### src/rtl/m_stage_lsu_pkg.sv
// Shared definitions for the M-stage load/store unit: memory op codes,
// exception codes and FSM states.
package m_stage_lsu_pkg;

  typedef enum logic [3:0] {
    OP_NONE = 4'd0,
    OP_LW   = 4'd1,
    OP_LH   = 4'd2,
    OP_LHU  = 4'd3,
    OP_LB   = 4'd4,
    OP_LBU  = 4'd5,
    OP_SW   = 4'd6,
    OP_SH   = 4'd7,
    OP_SB   = 4'd8
  } mem_op_e;

  typedef enum logic [1:0] {
    S_IDLE,
    S_REQ,
    S_DONE
  } lsu_state_e;

  localparam logic [4:0] EXC_NONE = 5'd0;
  localparam logic [4:0] EXC_ADEL = 5'd4;
  localparam logic [4:0] EXC_ADES = 5'd5;

  // Op codes 9-15 are unassigned and behave as NONE.
  function automatic mem_op_e decode_op(input logic [3:0] raw);
    return (raw > 4'd8) ? OP_NONE : mem_op_e'(raw);
  endfunction

  function automatic logic is_store(input mem_op_e op);
    return (op == OP_SW) || (op == OP_SH) || (op == OP_SB);
  endfunction

endpackage

### src/rtl/lsu_load_ext.sv
// Load lane select and sign/zero extension for the M-stage LSU.
module lsu_load_ext
  import m_stage_lsu_pkg::*;
(
  input  mem_op_e     op,
  input  logic [1:0]  a,
  input  logic [31:0] rdata,
  output logic [31:0] data
);

  logic [7:0]  lane_b;
  logic [15:0] lane_h;

  always_comb begin
    lane_b = rdata[{a, 3'b000} +: 8];
    lane_h = a[1] ? rdata[31:16] : rdata[15:0];
    case (op)
      OP_LW:   data = rdata;
      OP_LH:   data = {{16{lane_h[15]}}, lane_h};
      OP_LHU:  data = {16'h0000, lane_h};
      OP_LB:   data = {{24{lane_b[7]}}, lane_b};
      OP_LBU:  data = {24'h000000, lane_b};
      default: data = '0;
    endcase
  end

endmodule

### src/rtl/m_stage_lsu.sv
// M-stage load/store unit: req/ack data-memory handshake with pipeline stall.
// Optional LSU_MISALIGN_EXC_EN raises AdEL/AdES on misaligned accesses.
module m_stage_lsu
  import m_stage_lsu_pkg::*;
#(
  parameter int unsigned TIMEOUT_CYC = 255
) (
  input  logic        clk,
  input  logic        reset,
  input  logic        M_valid,
  input  logic [3:0]  M_mem_op,
  input  logic [31:0] M_addr,
  input  logic [31:0] M_wdata,
  input  logic        stage_advance,
  output logic        lsu_busy,
  output logic [31:0] M_DMout,
  output logic        M_bus_err,
  output logic [4:0]  M_exc_code,
  output logic        dm_req,
  output logic        dm_we,
  output logic [31:0] dm_addr,
  output logic [3:0]  dm_be,
  output logic [31:0] dm_wdata,
  input  logic        dm_ack,
  input  logic [31:0] dm_rdata
);

  localparam int unsigned CW = (TIMEOUT_CYC < 2) ? 1 : $clog2(TIMEOUT_CYC);

  lsu_state_e    state, state_n;
  mem_op_e       op_in, op_q;
  logic          live, misalign, timeout;
  logic [1:0]    a_in, a_q;
  logic [3:0]    be_in, be_q;
  logic [31:0]   wdata_in, wdata_q, addr_q, data_q, ext_data;
  logic          we_q, err_q;
  logic [CW-1:0] cnt;

  assign op_in = decode_op(M_mem_op);
  assign live  = M_valid & (op_in != OP_NONE);

`ifdef LSU_MISALIGN_EXC_EN
  logic [4:0] exc_q;

  assign a_in     = M_addr[1:0];
  assign misalign = (((op_in == OP_LW) || (op_in == OP_SW)) && (a_in != 2'b00)) ||
                    (((op_in == OP_LH) || (op_in == OP_LHU) || (op_in == OP_SH)) && a_in[0]);
`else
  // Without the exception, low address bits are snapped to the access size.
  always_comb begin
    a_in = M_addr[1:0];
    case (op_in)
      OP_LW, OP_SW:         a_in = 2'b00;
      OP_LH, OP_LHU, OP_SH: a_in[0] = 1'b0;
      default: ;
    endcase
  end
  assign misalign = 1'b0;
`endif

  always_comb begin
    be_in    = '0;
    wdata_in = '0;
    case (op_in)
      OP_SB: begin
        be_in    = 4'b0001 << a_in;
        wdata_in = {4{M_wdata[7:0]}};
      end
      OP_SH: begin
        be_in    = a_in[1] ? 4'b1100 : 4'b0011;
        wdata_in = {2{M_wdata[15:0]}};
      end
      OP_SW: begin
        be_in    = '1;
        wdata_in = M_wdata;
      end
      default: ;
    endcase
  end

  lsu_load_ext u_load_ext (
    .op    (op_q),
    .a     (a_q),
    .rdata (dm_rdata),
    .data  (ext_data)
  );

  always_ff @(posedge clk) begin
    if (reset) state <= S_IDLE;
    else       state <= state_n;
  end

  always_comb begin
    state_n  = state;
    lsu_busy = 1'b0;
    timeout  = 1'b0;
    case (state)
      S_IDLE: begin
        lsu_busy = live;
        if (live) state_n = misalign ? S_DONE : S_REQ;
      end
      S_REQ: begin
        lsu_busy = 1'b1;
        if (dm_ack) begin
          state_n = S_DONE;
        end else if ((TIMEOUT_CYC != 0) && (cnt == CW'(TIMEOUT_CYC - 1))) begin
          timeout = 1'b1;
          state_n = S_DONE;
        end
      end
      S_DONE: begin
        if (stage_advance) state_n = S_IDLE;
      end
      default: state_n = S_IDLE;
    endcase
  end

  always_ff @(posedge clk) begin
    if (reset) begin
      op_q    <= OP_NONE;
      a_q     <= '0;
      addr_q  <= '0;
      be_q    <= '0;
      wdata_q <= '0;
      we_q    <= 1'b0;
      data_q  <= '0;
      err_q   <= 1'b0;
      cnt     <= '0;
    end else begin
      case (state)
        S_IDLE: begin
          if (live) begin
            op_q    <= op_in;
            a_q     <= a_in;
            addr_q  <= {M_addr[31:2], 2'b00};
            be_q    <= be_in;
            wdata_q <= wdata_in;
            we_q    <= is_store(op_in);
            data_q  <= '0;
            err_q   <= 1'b0;
            cnt     <= '0;
          end
        end
        S_REQ: begin
          if (dm_ack)       data_q <= ext_data;
          else if (timeout) err_q  <= 1'b1;
          else              cnt    <= cnt + CW'(1);
        end
        default: ;
      endcase
    end
  end

`ifdef LSU_MISALIGN_EXC_EN
  always_ff @(posedge clk) begin
    if (reset) begin
      exc_q <= EXC_NONE;
    end else if ((state == S_IDLE) && live) begin
      if (misalign) exc_q <= is_store(op_in) ? EXC_ADES : EXC_ADEL;
      else          exc_q <= EXC_NONE;
    end
  end
  assign M_exc_code = (state == S_DONE) ? exc_q : EXC_NONE;
`else
  assign M_exc_code = '0;
`endif

  assign M_DMout   = (state == S_DONE) ? data_q : '0;
  assign M_bus_err = (state == S_DONE) & err_q;
  assign dm_req    = (state == S_REQ);
  assign dm_we     = we_q;
  assign dm_addr   = addr_q;
  assign dm_be     = be_q;
  assign dm_wdata  = wdata_q;

endmodule

### config.mk
export PLATFORM = ihp-sg13g2
export DESIGN_NAME = m_stage_lsu
export DESIGN_NICKNAME = d
export VERILOG_FILES = /design/src/rtl/m_stage_lsu_pkg.sv /design/src/rtl/lsu_load_ext.sv /design/src/rtl/m_stage_lsu.sv
export SDC_FILE = /design/constraint.sdc
export NUM_CORES = 1
export LEC_CHECK = 0
export BUFFER_PORTS_ARGS = -buffer_cell sg13g2_buf_2
export CORE_UTILIZATION = 43
export DETAILED_ROUTE_END_ITERATION = 6
export PLACE_DENSITY = 0.76
export SETUP_SLACK_MARGIN = 0.3
export SYNTH_ARGS = -nofsm -noshare
export SYNTH_HDL_FRONTEND = slang
export SYNTH_SLANG_ARGS = --single-unit
### constraint.sdc
create_clock -name clk -period 1.15 [get_ports clk]
set_input_delay 0.0575 -clock clk [delete_from_list [all_inputs] [get_ports clk]]
set_output_delay 0.0575 -clock clk [all_outputs]
set_load 0.01 [all_outputs]
### ihp-sg13g2_excerpts/config.mk
# From ihp-sg13g2/config.mk (excerpt)
# The design's config.mk overrides what is set with ?=.
export DONT_USE_CELLS += \
sg13g2_lgcp_1 \
sg13g2_sighold \
sg13g2_slgcp_1 \
sg13g2_dfrbp_2
export CORE_MARGIN ?= 17.5
export PLACE_DENSITY ?= 0.65
export MIN_ROUTING_LAYER    ?= Metal2
export MAX_ROUTING_LAYER    ?= Metal5
### ihp-sg13g2_excerpts/tech.lef
# From ihp-sg13g2/lef/sg13g2_tech.lef (excerpt)
LAYER Metal1
  TYPE ROUTING ;
  DIRECTION HORIZONTAL ;
  PITCH 0.42 ;
  WIDTH 0.16 ;
END Metal1
LAYER Metal2
  TYPE ROUTING ;
  DIRECTION VERTICAL ;
  PITCH 0.48 ;
  WIDTH 0.20 ;
END Metal2
LAYER Metal3
  TYPE ROUTING ;
  DIRECTION HORIZONTAL ;
  PITCH 0.42 ;
  WIDTH 0.20 ;
END Metal3
LAYER Metal4
  TYPE ROUTING ;
  DIRECTION VERTICAL ;
  PITCH 0.48 ;
  WIDTH 0.20 ;
END Metal4
LAYER Metal5
  TYPE ROUTING ;
  DIRECTION HORIZONTAL ;
  PITCH 0.42 ;
  WIDTH 0.20 ;
END Metal5
# From ihp-sg13g2/lef/sg13g2_stdcell.lef (excerpt)
SITE CoreSite
  CLASS CORE ;
  SIZE 0.48 BY 3.78 ;
END CoreSite
### ihp-sg13g2_excerpts/setRC.tcl
# From ihp-sg13g2/setRC.tcl (excerpt)
# kohm/um and pF/um, for estimates until the routed wires are extracted.
set_layer_rc -layer Metal2 -resistance 2.53519E-03 -capacitance 1.69121E-04
set_layer_rc -layer Metal3 -resistance 1.54329E-03 -capacitance 1.82832E-04
set_layer_rc -layer Metal4 -resistance 6.31424E-04 -capacitance 1.66454E-04
set_layer_rc -layer Metal5 -resistance 6.84051E-04 -capacitance 8.57431E-05
set_wire_rc -signal -resistance 2.07259E-03 -capacitance 1.73072E-04
set_wire_rc -clock -resistance 2.48603E-03 -capacitance 1.44812E-04
### ihp-sg13g2_excerpts/cells.lib
/* Excerpt of the cell library that the flow read, with its values unchanged. Cells: for some kinds
   of gate, the type with the most total area after synthesis (run 1). Some cells of the worst setup
   path after synthesis (run 1) are included. Delay tables are given for some arcs of that path. The
   other tables are samples, cut to their first index points. Everything else is left out. */
/* ihp-sg13g2/lib/sg13g2_stdcell_typ_1p20V_25C.lib */
library (sg13g2_stdcell_typ_1p20V_25C) {
  delay_model : table_lookup;
  capacitive_load_unit (1,pf);
  leakage_power_unit : "1pW";
  time_unit : "1ns";
  voltage_unit : "1V";
  nom_temperature : 25;
  nom_voltage : 1.2;
  operating_conditions (sg13g2_stdcell_typ_1p20V_25C) {
    process : 1;
    temperature : 25;
    voltage : 1.2;
  }
  power_lut_template (POWER_7x7ds1) {
    variable_1 : input_transition_time;
    variable_2 : total_output_net_capacitance;
  }
  lu_table_template (TIMING_DELAY_7x7ds1) {
    variable_1 : input_net_transition;
    variable_2 : total_output_net_capacitance;
  }
  power_lut_template (passive_POWER_7x1ds1) {
    variable_1 : input_transition_time;
  }
  cell (sg13g2_a21oi_1) {
    area : 9.072;
    cell_leakage_power : 114.477;
    pin (Y) {
      direction : "output";
      function : "!((A1*A2)+B1)";
    }
    pin (A1) {
      direction : "input";
      capacitance : 0.00301392;
    }
    pin (A2) {
      direction : "input";
      capacitance : 0.00304949;
    }
    pin (B1) {
      direction : "input";
      capacitance : 0.00287829;
    }
  }
  cell (sg13g2_and2_1) {
    area : 9.072;
    cell_leakage_power : 137.61;
    pin (X) {
      direction : "output";
      function : "(A*B)";
    }
    pin (A) {
      direction : "input";
      capacitance : 0.00254256;
    }
    pin (B) {
      direction : "input";
      capacitance : 0.00253612;
    }
  }
  cell (sg13g2_buf_8) {
    area : 23.5872;
    pin (X) {
      direction : "output";
      function : "A";
      timing () {
        related_pin : "A";
        timing_sense : positive_unate;
        timing_type : combinational;
        cell_fall (TIMING_DELAY_7x7ds1) {
          index_1 ("0.0186, 0.0966, 0.174, 0.3294, 0.6408, 1.263, 2.5074");
          index_2 ("0.001, 0.1872, 0.312, 0.5184, 0.864, 1.44, 2.4");
          values ( \
            "0.0630408, 0.128584, 0.164302, 0.222447, 0.319423, 0.480942, 0.749679", \
            "0.100198, 0.166951, 0.202729, 0.260967, 0.357986, 0.519298, 0.787991", \
            "0.124937, 0.193854, 0.229647, 0.287936, 0.384826, 0.546217, 0.814808", \
            "0.160674, 0.234479, 0.270332, 0.328381, 0.425315, 0.58644, 0.855168", \
            "0.209615, 0.292884, 0.329405, 0.386781, 0.483137, 0.643491, 0.912004", \
            "0.270826, 0.368124, 0.405768, 0.465241, 0.5607, 0.720198, 0.98756", \
            "0.347584, 0.465706, 0.509064, 0.569767, 0.666411, 0.82741, 1.09411" \
          );
        }
      }
    }
    pin (A) {
      direction : "input";
      capacitance : 0.00856578;
    }
  }
  cell (sg13g2_dfrbpq_1) {
    area : 48.9888;
    cell_leakage_power : 510.516;
    pin (Q) {
      direction : "output";
      function : "IQ";
      timing () {
        related_pin : "CLK";
        timing_sense : non_unate;
        timing_type : rising_edge;
        cell_fall (TIMING_DELAY_7x7ds1) {
          index_1 ("0.0186, 0.0966, 0.174, 0.3294, 0.6408, 1.263, 2.5074");
          index_2 ("0.001, 0.0234, 0.039, 0.0648, 0.108, 0.18, 0.3");
          values ( \
            "0.154285, 0.209118, 0.243731, 0.300859, 0.396453, 0.555453, 0.820278", \
            "0.191894, 0.246853, 0.281603, 0.338701, 0.434144, 0.593605, 0.857955", \
            "0.217177, 0.272107, 0.306819, 0.363899, 0.459339, 0.618299, 0.883161", \
            "0.253708, 0.308658, 0.343414, 0.400468, 0.495945, 0.654813, 0.919667", \
            "0.304544, 0.359502, 0.394272, 0.451322, 0.546755, 0.705678, 0.97054", \
            "0.373717, 0.428682, 0.463415, 0.520528, 0.615938, 0.774976, 1.03977", \
            "0.460282, 0.51517, 0.549932, 0.607023, 0.702482, 0.861511, 1.12629" \
          );
        }
      }
    }
    pin (CLK) {
      direction : "input";
      capacitance : 0.00276968;
      internal_power () {
        rise_power (passive_POWER_7x1ds1) {
          index_1 ("0.0186, 0.0966, 0.174");
          values ( \
            "0.0110468, 0.0106605, 0.0106869" \
          );
        }
      }
    }
    pin (D) {
      direction : "input";
      capacitance : 0.00141962;
    }
    pin (RESET_B) {
      direction : "input";
      capacitance : 0.00508666;
    }
    ff (IQ,IQN) {
      clear : "RESET_B'";
      clocked_on : "CLK";
      next_state : "D";
    }
  }
  cell (sg13g2_nand2_1) {
    area : 7.2576;
    cell_leakage_power : 81.2456;
    pin (Y) {
      direction : "output";
      function : "!(A*B)";
      internal_power () {
        related_pin : "B";
        rise_power (POWER_7x7ds1) {
          index_1 ("0.0186, 0.0966");
          index_2 ("0.001, 0.0234, 0.039");
          values ( \
            "0.00191815, 0.00206323, 0.00203896", \
            "0.00176814, 0.00192937, 0.00193448" \
          );
        }
      }
    }
    pin (A) {
      direction : "input";
      capacitance : 0.00288593;
    }
    pin (B) {
      direction : "input";
      capacitance : 0.00297812;
    }
  }
  cell (sg13g2_nor2_2) {
    area : 10.8864;
    pin (Y) {
      direction : "output";
      function : "!(A+B)";
      timing () {
        related_pin : "B";
        timing_sense : negative_unate;
        timing_type : combinational;
        cell_fall (TIMING_DELAY_7x7ds1) {
          index_1 ("0.0186, 0.0966, 0.174, 0.3294, 0.6408, 1.263, 2.5074");
          index_2 ("0.001, 0.0234, 0.039, 0.0648, 0.108, 0.18, 0.3");
          values ( \
            "0.0197571, 0.0476104, 0.0650549, 0.0937577, 0.141823, 0.221673, 0.354802", \
            "0.0386333, 0.0870498, 0.10944, 0.141944, 0.191559, 0.271936, 0.405015", \
            "0.0485818, 0.112864, 0.141504, 0.180362, 0.23623, 0.320312, 0.454285", \
            "0.060578, 0.150354, 0.188545, 0.239802, 0.308881, 0.40617, 0.549165", \
            "0.0757694, 0.202549, 0.257308, 0.327136, 0.420615, 0.5438, 0.714947", \
            "0.0931214, 0.270547, 0.349765, 0.451501, 0.580804, 0.751288, 0.973879", \
            "0.108972, 0.352664, 0.46555, 0.612956, 0.803258, 1.04346, 1.35258" \
          );
        }
      }
    }
    pin (A) {
      direction : "input";
      capacitance : 0.00580332;
    }
    pin (B) {
      direction : "input";
      capacitance : 0.00560432;
    }
  }
  cell (sg13g2_o21ai_1) {
    area : 9.072;
    cell_leakage_power : 126.64;
    pin (Y) {
      direction : "output";
      function : "!((A1+A2)*B1)";
    }
    pin (A1) {
      direction : "input";
      capacitance : 0.00337155;
    }
    pin (A2) {
      direction : "input";
      capacitance : 0.0033406;
    }
    pin (B1) {
      direction : "input";
      capacitance : 0.00320963;
    }
  }
}
Cells and area after synthesis (run 1), for the excerpt's cell types.
Instances and area: dfrbpq_1 (number 116, area 5682.7 um2); nand2_1 (number 125, area 907.2 um2); a21oi_1 (number 58, area 526.2 um2); o21ai_1 (number 38, area 344.7 um2); and2_1 (number 37, area 335.7 um2); buf_8 (number 11, area 259.5 um2); nor2_2 (number 3, area 32.7 um2); other types (32) (number 303, area 3177.9 um2); all cells (number 691, area 11266.5 um2).

Cell delays on the worst setup path before layout (run 1). OpenSTA, ideal clock, no wires.

Path kind: reg2reg. Clock arrival at the launching flip-flop: 0.0000 ns.

Arcs: dfrbpq_1 (pins CLK -> Q, edges rise -> fall, slew at the input 0.0000 ns, fanout 1, load capacitance 0.0168 pF, cell delay 0.1839 ns); buf_16 (pins A -> X, edges fall -> fall, slew at the input 0.0597 ns, fanout 9, load capacitance 0.0271 pF, cell delay 0.0873 ns); nand2b_2 (pins A_N -> Y, edges fall -> fall, slew at the input 0.0224 ns, fanout 1, load capacitance 0.0084 pF, cell delay 0.1030 ns); buf_8 (pins A -> X, edges fall -> fall, slew at the input 0.0422 ns, fanout 7, load capacitance 0.0400 pF, cell delay 0.0881 ns); inv_8 (pins A -> Y, edges fall -> rise, slew at the input 0.0311 ns, fanout 8, load capacitance 0.0336 pF, cell delay 0.0313 ns); nand3_1 (pins C -> Y, edges rise -> fall, slew at the input 0.0268 ns, fanout 1, load capacitance 0.0036 pF, cell delay 0.0753 ns); buf_4 (pins A -> X, edges fall -> fall, slew at the input 0.0577 ns, fanout 6, load capacitance 0.0240 pF, cell delay 0.0973 ns); nor4_1 (pins B -> Y, edges fall -> rise, slew at the input 0.0343 ns, fanout 1, load capacitance 0.0058 pF, cell delay 0.1727 ns); nor2_2 (pins B -> Y, edges rise -> fall, slew at the input 0.1601 ns, fanout 7, load capacitance 0.0255 pF, cell delay 0.1119 ns); buf_8 (pins A -> X, edges fall -> fall, slew at the input 0.0765 ns, fanout 10, load capacitance 0.0284 pF, cell delay 0.1004 ns); nand3_1 (pins A -> Y, edges fall -> rise, slew at the input 0.0281 ns, fanout 1, load capacitance 0.0014 pF, cell delay 0.0297 ns).

Data arrival time: 1.0808 ns. Required time: 1.0315 ns. Setup slack: -0.0494 ns.

==> reports/metrics.cfg, run 1 <==
[job]
cap_violations = 0

[pwr]
leakage_nw = 612
power_density_nw_per_um2 = 677
ir_worst_vdd_mv = 39.5
power.total_w = 0.0133

[route]
drt_iter0_markers = 591
via_count = 7535
drc = 0
wirelength_mm = 39.7
dr.pass1.iters = 5
ant_nets = 0
viasPerCell = 6.02
wl_per_cell_um = 31.8

[timing]
worstMarginPinSlew_ns = 0.427
maxSlewViolCount = 0
hold_viol = 0
totalNegativeSetupSlack_ns = -0.879
fin_worst_skew_ns = 0.0202
period_minus_slack_ns = 1.22
slew_headroom_pct = 83.0
worst_slack_ns = -0.0744
rsz0062_at_grt = yes
setup_violations = 55
min_period_over_period_pct = 106
fanout_violations = 1
fmax_mhz = 817

[synth]
ys_types = 39
synth.area.top_cells = dfrbpq_1 50%, nand2_1 8.1%, a21oi_1 4.7%
synthTopCellsByCount = 125 x nand2_1, 116 x dfrbpq_1, 58 x a21oi_1
netlist_instances = 691
ys_seq_elements = 116
yosysTopAreaCell = dfrbpq_1
syn_area_um2 = 11300
yosysMostFrequentCell = nand2_1
ys_warn_count = 1
avgSynthCellArea_um2 = 16.3
synth_top_area_share_pct = 50.4
synth_ff_type = dfrbpq_1
synth-seq-area-share_pct = 50.4

[run_status]
violations = fanout limit, setup timing
outcome = complete, but fails checks

[placement]
portBuffers = 206
dpl_cell_area_um2 = 14200
hpwl_mm = 21.9
gp_congestion = 0.601
place_ws_ns = -0.0391

[setup_path]
timing.rr.start = state[1]
required_ns = 1.38
worstSetupPathType = reg2reg
ff2ff_setup_slack_ns = -0.07
cpMostUsedCell = buf_16
crit_chain = nor4_2, and2_2, buf_8, buf_16, buf_16, o21ai_1, nor2_1
critPathTopFamily = simple AND/OR/NAND/NOR gates
startpoint = state[1]
cp_num_buf_inv = 3
cp_data_arrival_time_ns = 1.46
crit_fanout = 8
slowest_delay_ns = 0.25
cp-start-kind = flip-flop
endpoint_kind = flip-flop
critical_path.slowest_cell = nor4_2

[clock_network]
cts_max_path_buffers = 3
ctsRootBufferMaster = buf_8
cts_tree = built
cts_made_buffers = 49
clock_latency_ns = 0.38
cts.sinks = 116
htree_levels = 5
path_clk_slew_ns = 0.03

[die]
die_area_um2 = 38800
core-area_um2 = 25600
io_pins = 214
die_h_um = 197
n_tap_cell = 0
rows = 42
dieWidth_um = 197
start_util_pct = 44.0

[finish]
finalInstanceArea_um2 = 19700
final_core_util_pct = 76.9
area_growth_pct = 74.8
diodes = 0
drive_gt1_share_pct = 41.9
layout.nets = 1345

[grt]
gr-total-overflow = 0
grt_pass1_wl_mm = 55.3
grt_usage_pct = 12.6
grt_start_max_net_pins = 17
antenna_found_initial = 0
grt_pass1_vias = 7386

[worst_hold_path]
hold_class = in2reg
min-delay-start = dm_rdata[23]

## power breakdown
group          switching (W)  internal, W  total (W)
registers          0.0000840      0.00567    0.00576
logic               0.000756     0.000887    0.00164
clock network        0.00177      0.00416    0.00593
total                0.00260       0.0107     0.0133
## path summary, 6_finish.rpt
kind	endpoint	depth (start not counted)
max	dm_wdata[19]	7
min	data_q[7]	4
min reg2reg	dm_addr[30]	2
max reg2reg	dm_wdata[19]	7
## per-stage QoR
stage	hold WS, ns	instances
2_1_floorplan	0.163	812
3_3_place_gp	0.228	1044
3_5_place_dp	0.232	1044
4_1_cts	-0.0121	1237
5_1_grt	-0.0364	1251
6_report	0.0139	1251
## cells in the final DEF (no fill, tap or decap), types with 36 or more instances in the layout
cell type      count
buf_2            226
tiehi            116
dfrbpq_1         109
dlygate4sd3_1     93
nand2_2           76
buf_8             70
buf_1             59
nand2_1           50
a21oi_2           42
buf_16            39
o21ai_1           38
and2_1            36
nand3_1           36
## routing by layer
metal / vias up / track usage, % / wire length (um)
Metal4: 15 / 0.481 / 2610
Metal2: 3603 / 32.9 / 20800
Metal5: - / 0 / 88
Metal1: 3480 / - / -
Metal3: 437 / 18.5 / 16300
## registers in the layout (all words and copies together), names as in the netlist
register,flops
dm_be,4
err_q,1
dm_we,1
state,2
dm_wdata,32
op_q,4
data_q,32
a_q,2
cnt,8
dm_addr,30
## worst reg2reg max path, stage by stage, from the launching register on
cell      delay, ns
dfrbpq_2       0.21
nor4_2         0.25
and2_2         0.20
buf_8          0.09
buf_16         0.08
buf_16         0.08
o21ai_1        0.07
nor2_1         0.11
## logic make-up (layout without fill, tap and decap cells)
| logic type | Yosys count | after routing | synth area share, % |
|---|---|---|---|
| muxes | 19 | 19 | 3.24 |
| other | 2 | 123 | 0.129 |
| AOI/OAI and AO/OA | 151 | 151 | 14.0 |
| DFF | 116 | 116 | 50.4 |
| buffers and inverters | 79 | 518 | 7.71 |
| xor gates and xnor gates | 1 | 1 | 0.129 |
| and+or+nand+nor | 323 | 323 | 24.4 |
## final cells by class
cell class	count	area, um2
Timing Repair Buffer	443	5990
Fill cell	884	5910
Sequential cell	116	5700
Multi-Input combinational cell	494	5450
Clock buffer	50	1510
Tie cell	123	893
Inverter	13	85.3
Clock inverter	12	65.3
## timing repair
action,in CTS,in global routing
endpoints found under the hold margin,96,0
resized for setup,178,106
endpoints found under the setup margin,151,151
setup buffers,38,14
pin swaps,90,49
hold buffers,93,0
(Power assumes the default switching activity.)
==> inputs of run 2 (changes only) <==
--- a/config.mk
+++ b/config.mk
@@ -6,9 +6,9 @@
 export NUM_CORES = 1
 export LEC_CHECK = 0
 export BUFFER_PORTS_ARGS = -buffer_cell sg13g2_buf_2
-export CORE_UTILIZATION = 43
+export CORE_UTILIZATION = 30
 export DETAILED_ROUTE_END_ITERATION = 6
-export PLACE_DENSITY = 0.76
+export PLACE_DENSITY = 0.54
 export SETUP_SLACK_MARGIN = 0.3
 export SYNTH_ARGS = -nofsm -noshare
 export SYNTH_HDL_FRONTEND = slang
==> run 2 against run 1 <==
  * The run still ends with fanout limit, setup timing unresolved
  * Clock skew decreased by 0.013 ns
  * Cell count decreased by 0.64%
  * Count of clock-buffer cells in the layout unchanged
  * Global-route usage decreased by 4.6 points
  * Worst setup slack improved by 0.033 ns
  * Wire length decreased by 20%
  * Sequential power about the same
  * Total power decreased by 3.5%
  * Sequential share of layout area increased by 2.1 points
  * Maximum frequency increased by 2.8%
  * Final area decreased by 6.8%
  * Critical endpoint is now dm_addr[8]
  * Largest cell class is now flip-flops and latches
==> reports/metrics.cfg, run 2 (synthesis gave the netlist of run 1 again) <==
[route]
via_count = 6426
ant_nets = 0
wl_per_cell_um = 25.6
viasPerCell = 5.17
wirelength_mm = 31.8
drt_iter0_markers = 269
drc = 0
dr.pass1.iters = 4

[placement]
dpl_cell_area_um2 = 14400
gp_congestion = 0.587
hpwl_mm = 23.7
portBuffers = 206

[setup_path]
r2r-end = dm_addr[8]
worstSetupPathType = reg2reg
ff2ff_setup_slack_ns = -0.04
critical_path.slowest_cell = dfrbpq_2
cp-start-kind = flip-flop
crit_chain = buf_1, nor4_2, and2_2, buf_2, buf_8, buf_4, nand2_1, a21oi_1
required_ns = 1.40
r2r_cells = 8
slowest_delay_ns = 0.20
cp_data_arrival_time_ns = 1.44
endpoint_kind = flip-flop
crit_fanout = 8
timing.rr.start = state[1]

[finish]
area_growth_pct = 62.9
layout.nets = 1337
fill_cells = 2116
diodes = 0
drive_gt1_share_pct = 30.2
final_common_cell = buf_2
finalInstanceArea_um2 = 18300
final_cell_mix = 226 x buf_2, 116 x tiehi, 114 x nand2_1

[pwr]
ir_worst_vdd_mv = 11.8
power_density_nw_per_um2 = 701
seqPwrFrac_pct = 44.6
p_comb_share_pct = 9.9
internal_power_w = 0.0105
power.total_w = 0.0129
p_switching_w = 0.00233
pwr-share-clk_pct = 45.5
swShare_pct = 18.1
leakage_nw = 1290

[clock_network]
cts_tree = built
cts.sinks = 116
clock_latency_ns = 0.37
cts_max_path_buffers = 3
path_clk_slew_ns = 0.02
htree_levels = 5
cts_made_buffers = 49
ctsRootBufferMaster = buf_8

[grt]
gr-total-overflow = 0
grt_usage_pct = 7.98
grt_pass1_wl_mm = 47.8
antenna_found_initial = 0
grt_pass1_vias = 7047
grt_start_max_net_pins = 17

[die]
dieWidth_um = 229
n_tap_cell = 0
core-area_um2 = 36600
io_pins = 214
die_h_um = 229
rows = 50
die_area_um2 = 52300
start_util_pct = 30.8

[timing]
hold_viol = 0
setup_violations = 66
worst_slack_ns = -0.0413
fanout_violations = 1
worstMarginPinSlew_ns = 0.287
slew_headroom_pct = 88.5
fin_worst_skew_ns = 0.00765
period_minus_slack_ns = 1.19
rsz0062_at_grt = yes
min_period_over_period_pct = 104
maxSlewViolCount = 0
fmax_mhz = 839

[run_status]
violations = fanout limit, setup timing
outcome = complete, but fails checks

[job]
cap_violations = 0

[worst_hold_path]
hold_class = in2reg
hold_end = op_q[1]
min-delay-start = M_mem_op[1]
holdPathStages = 4

==> run 2: cell type report <==
class	count	area, um2	area share, %
Clock buffer	50	1510	8.24
Clock inverter	12	65.3	0.356
Inverter	13	85.3	0.465
Multi-Input combinational cell	494	4870	26.6
Sequential cell	116	5690	31.0
Tie cell	123	893	4.87
Timing Repair Buffer	435	5230	28.5
==> run 2: per-layer routing <==
metal	vias up	GRT usage [%]	routed length [um]
Metal4	0	0	200
Metal1	3459	-	-
Metal2	2924	18.1	15900
Metal5	-	0	0
Metal3	43	14.2	15600
==> run 2: through the flow <==
step / hold slack (ns) / instances / TNS (ns) / setup slack [ns] / utilization (%)
after floorplan: 0.163 / 812 / 0 / 0.0324 / -
after global placement: 0.229 / 1051 / -0.202 / -0.0539 / 39.3
after detailed placement: 0.230 / 1051 / -0.442 / -0.0601 / 39.3
after CTS: 0.000415 / 1236 / -2.59 / -0.0639 / 49.8
after global routing: 0.00451 / 1243 / -8.23 / -0.127 / 50.2
final: 0.0242 / 1243 / -0.762 / -0.0413 / 50.2
==> run 2: how the worst max path moves through the flow <==
stage / from / endpoint / slack [ns] / cells past startpoint
finish: state[1] / dm_addr[8] / -0.04 / 8
global route: state[1] / M_DMout[21] / -0.13 / 6
CTS: state[1] / M_DMout[1] / -0.06 / 6
detailed placement: state[1] / data_q[16] / -0.06 / 8
global placement: state[1] / data_q[16] / -0.05 / 8
floorplan: state[1] / data_q[20] / 0.03 / 10
==> run 2: power by group through the flow <==
stage	logic, W	registers, W	clock network [W]
after floorplan	0.000529	0.00578	0
after global placement	0.000925	0.00578	0
after detailed placement	0.000927	0.00578	0
after CTS	0.00123	0.00574	0.00593
after global routing	0.00138	0.00575	0.00615
final	0.00127	0.00574	0.00585
==> run 2: timing repair <==
item | 4_1_cts | 5_1_grt
endpoints found under the setup margin | 151 | 151
setup buffers | 29 | 7
hold buffers | 94 | 0
resized for setup | 70 | 19
pin swaps | 28 | 18
hold endpoints to repair | 102 | 0
==> run 2: critical path, delay by kind of cell, from the launching register on <==
kind            cells  cell delay (ns)
compound gates      1             0.07
flops               1             0.20
buf+inv             4             0.36
simple gates        3             0.45
==> inputs of run 3 (changes only) <==
--- a/config.mk
+++ b/config.mk
@@ -9,7 +9,7 @@
 export CORE_UTILIZATION = 30
 export DETAILED_ROUTE_END_ITERATION = 6
 export PLACE_DENSITY = 0.54
-export SETUP_SLACK_MARGIN = 0.3
+export SETUP_SLACK_MARGIN = 0.05
 export SYNTH_ARGS = -nofsm -noshare
 export SYNTH_HDL_FRONTEND = slang
 export SYNTH_SLANG_ARGS = --single-unit
==> run 3 against run 2 <==
  * The run still ends with fanout limit, setup timing unresolved
  * Clock power decreased by 1%
  * Clock skew about the same
  * Combinational power increased by 9%
  * Wire length increased by 0.45%
  * Hold slack improved by 0.0089 ns
  * First-iteration DRC count increased by 2.6%
  * Critical path depth unchanged
  * Cell count decreased by 1.0%
  * Die area unchanged
==> reports/metrics.cfg, run 3 (synthesis gave the netlist of run 1 again) <==
[timing]
period_minus_slack_ns = 1.16
worst_slack_ns = -0.00809
maxSlewViolCount = 0
min_period_over_period_pct = 101
fanout_violations = 1
hold_viol = 0
rsz0062_at_grt = yes
worstMarginPinSlew_ns = 0.315
fin_worst_skew_ns = 0.00733
totalNegativeSetupSlack_ns = -0.00863
setup_violations = 2
fmax_mhz = 863
slew_headroom_pct = 87.4

[die]
die_area_um2 = 52300
die_h_um = 229
start_util_pct = 30.8
n_tap_cell = 0
dieWidth_um = 229
io_pins = 214
core-area_um2 = 36600
rows = 50

[route]
wl_per_cell_um = 26.0
dr.pass1.iters = 4
viasPerCell = 5.20
wirelength_mm = 31.9
drt_iter0_markers = 276
drc = 0
ant_nets = 0
via_count = 6393

[pwr]
internal_power_w = 0.0106
pwr-share-clk_pct = 44.8
p_switching_w = 0.00232
power_density_nw_per_um2 = 690
seqPwrFrac_pct = 44.4
swShare_pct = 18.0
p_comb_share_pct = 10.7
ir_worst_vdd_mv = 16.0
leakage_nw = 1280

[clock_network]
cts_tree = built
cts.sinks = 116
cts_made_buffers = 49
ctsRootBufferMaster = buf_8
path_clk_slew_ns = 0.02
htree_levels = 5
clock_latency_ns = 0.37
cts_max_path_buffers = 3

[finish]
drive_gt1_share_pct = 33.9
diodes = 0
fill_cells = 2065
final_cell_mix = 223 x buf_2, 116 x tiehi, 112 x dfrbpq_1
final_common_cell = buf_2
area_growth_pct = 66.2
layout.nets = 1325

[setup_path]
slowest_delay_ns = 0.20
cp-start-kind = flip-flop
cp_data_arrival_time_ns = 1.40
crit_chain = buf_1, nor4_2, nand2_2, buf_2, buf_8, buf_16, a221oi_1, nor3_1
critical_path.slowest_cell = nor4_2
crit_fanout = 8
required_ns = 1.39
endpoint_kind = flip-flop
worstSetupPathType = reg2reg

[placement]
gp_congestion = 0.579
place_ws_ns = -0.239
portBuffers = 206
hpwl_mm = 23.8

[grt]
antenna_found_initial = 0
gr-total-overflow = 0
grt_pass1_vias = 7018
grt_usage_pct = 7.92
grt_start_max_net_pins = 17
grt_pass1_wl_mm = 47.6

[run_status]
outcome = complete, but fails checks
violations = fanout limit, setup timing

[worst_hold_path]
hold_class = in2reg

[job]
cap_violations = 0

-- run 3: changes by cell type in the layout (fill, tap and decap cells not counted), sizes merged --
cell,previous run,this run
buf,391,380
dlygate4sd3,94,92
-- run 3: path summary, 6_finish.rpt --
kind,from,endpoint,slack (ns),depth (start not counted)
min,dm_rdata[7],data_q[7],0.03,4
max,state[0],dm_wdata[13],-0.008,8
min reg2reg,err_q,err_q,0.29,2
max reg2reg,state[0],dm_wdata[13],-0.008,8
-- run 3: layout make-up --
type | instances | area [um2] | area share [%]
flip-flops and latches | 116 | 5690 | 30.4
repair buffers | 423 | 5420 | 28.9
multi-input cells | 494 | 5070 | 27.1
clock buffers | 49 | 1500 | 8.03
tie cells | 123 | 893 | 4.77
inverters | 13 | 85.3 | 0.455
clock inverters | 12 | 65.3 | 0.349
-- run 3: power groups by stage --
stage | Sequential (W) | Combinational, W | Clock [W]
5_1_grt | 0.00575 | 0.00150 | 0.00609
3_5_place_dp | 0.00578 | 0.000908 | 0
4_1_cts | 0.00574 | 0.00114 | 0.00587
3_3_place_gp | 0.00577 | 0.000907 | 0
6_report | 0.00574 | 0.00139 | 0.00579
2_1_floorplan | 0.00578 | 0.000491 | 0
-- run 3: critical path: cells and delay by family, from the launching register on --
family | cells | cell delay [ns]
flops | 1 | 0.19
compound gates | 1 | 0.13
buf+inv | 4 | 0.35
simple gates | 3 | 0.37
-- run 3: what timing repair did --
| item | 4_1_cts | 5_1_grt |
|---|---|---|
| pin swaps | 4 | 76 |
| endpoints found under the hold margin | 99 | 0 |
| setup endpoints to repair | 90 | 142 |
| hold buffers | 92 | 0 |
| setup buffers | 10 | 13 |
| gates resized for setup | 32 | 147 |
-- run 3: metal layers --
layer | share of wire (%) | routed length, um | vias up | GRT usage [%]
Metal1 | - | - | 3440 | -
Metal2 | 51 | 16400 | 2897 | 18.4
Metal3 | 48 | 15300 | 54 | 13.7
Metal4 | 0.84 | 269 | 2 | 0
Metal5 | 0.072 | 23 | - | 0
-- run 3: per-stage QoR --
step                      instance area, um2  total power, W  util (%)  std cells  hold WS (ns)
after global routing                   18700          0.0133      51.2       1230        0.0233
after detailed placement               14300         0.00669      39.0       1057         0.231
after floorplan                        12200         0.00627         -        812         0.163
after CTS                              17600          0.0127      48.2       1220        0.0178
final                                  18700          0.0129      51.2       1230        0.0331
after global placement                 14300         0.00668      39.0       1056         0.230
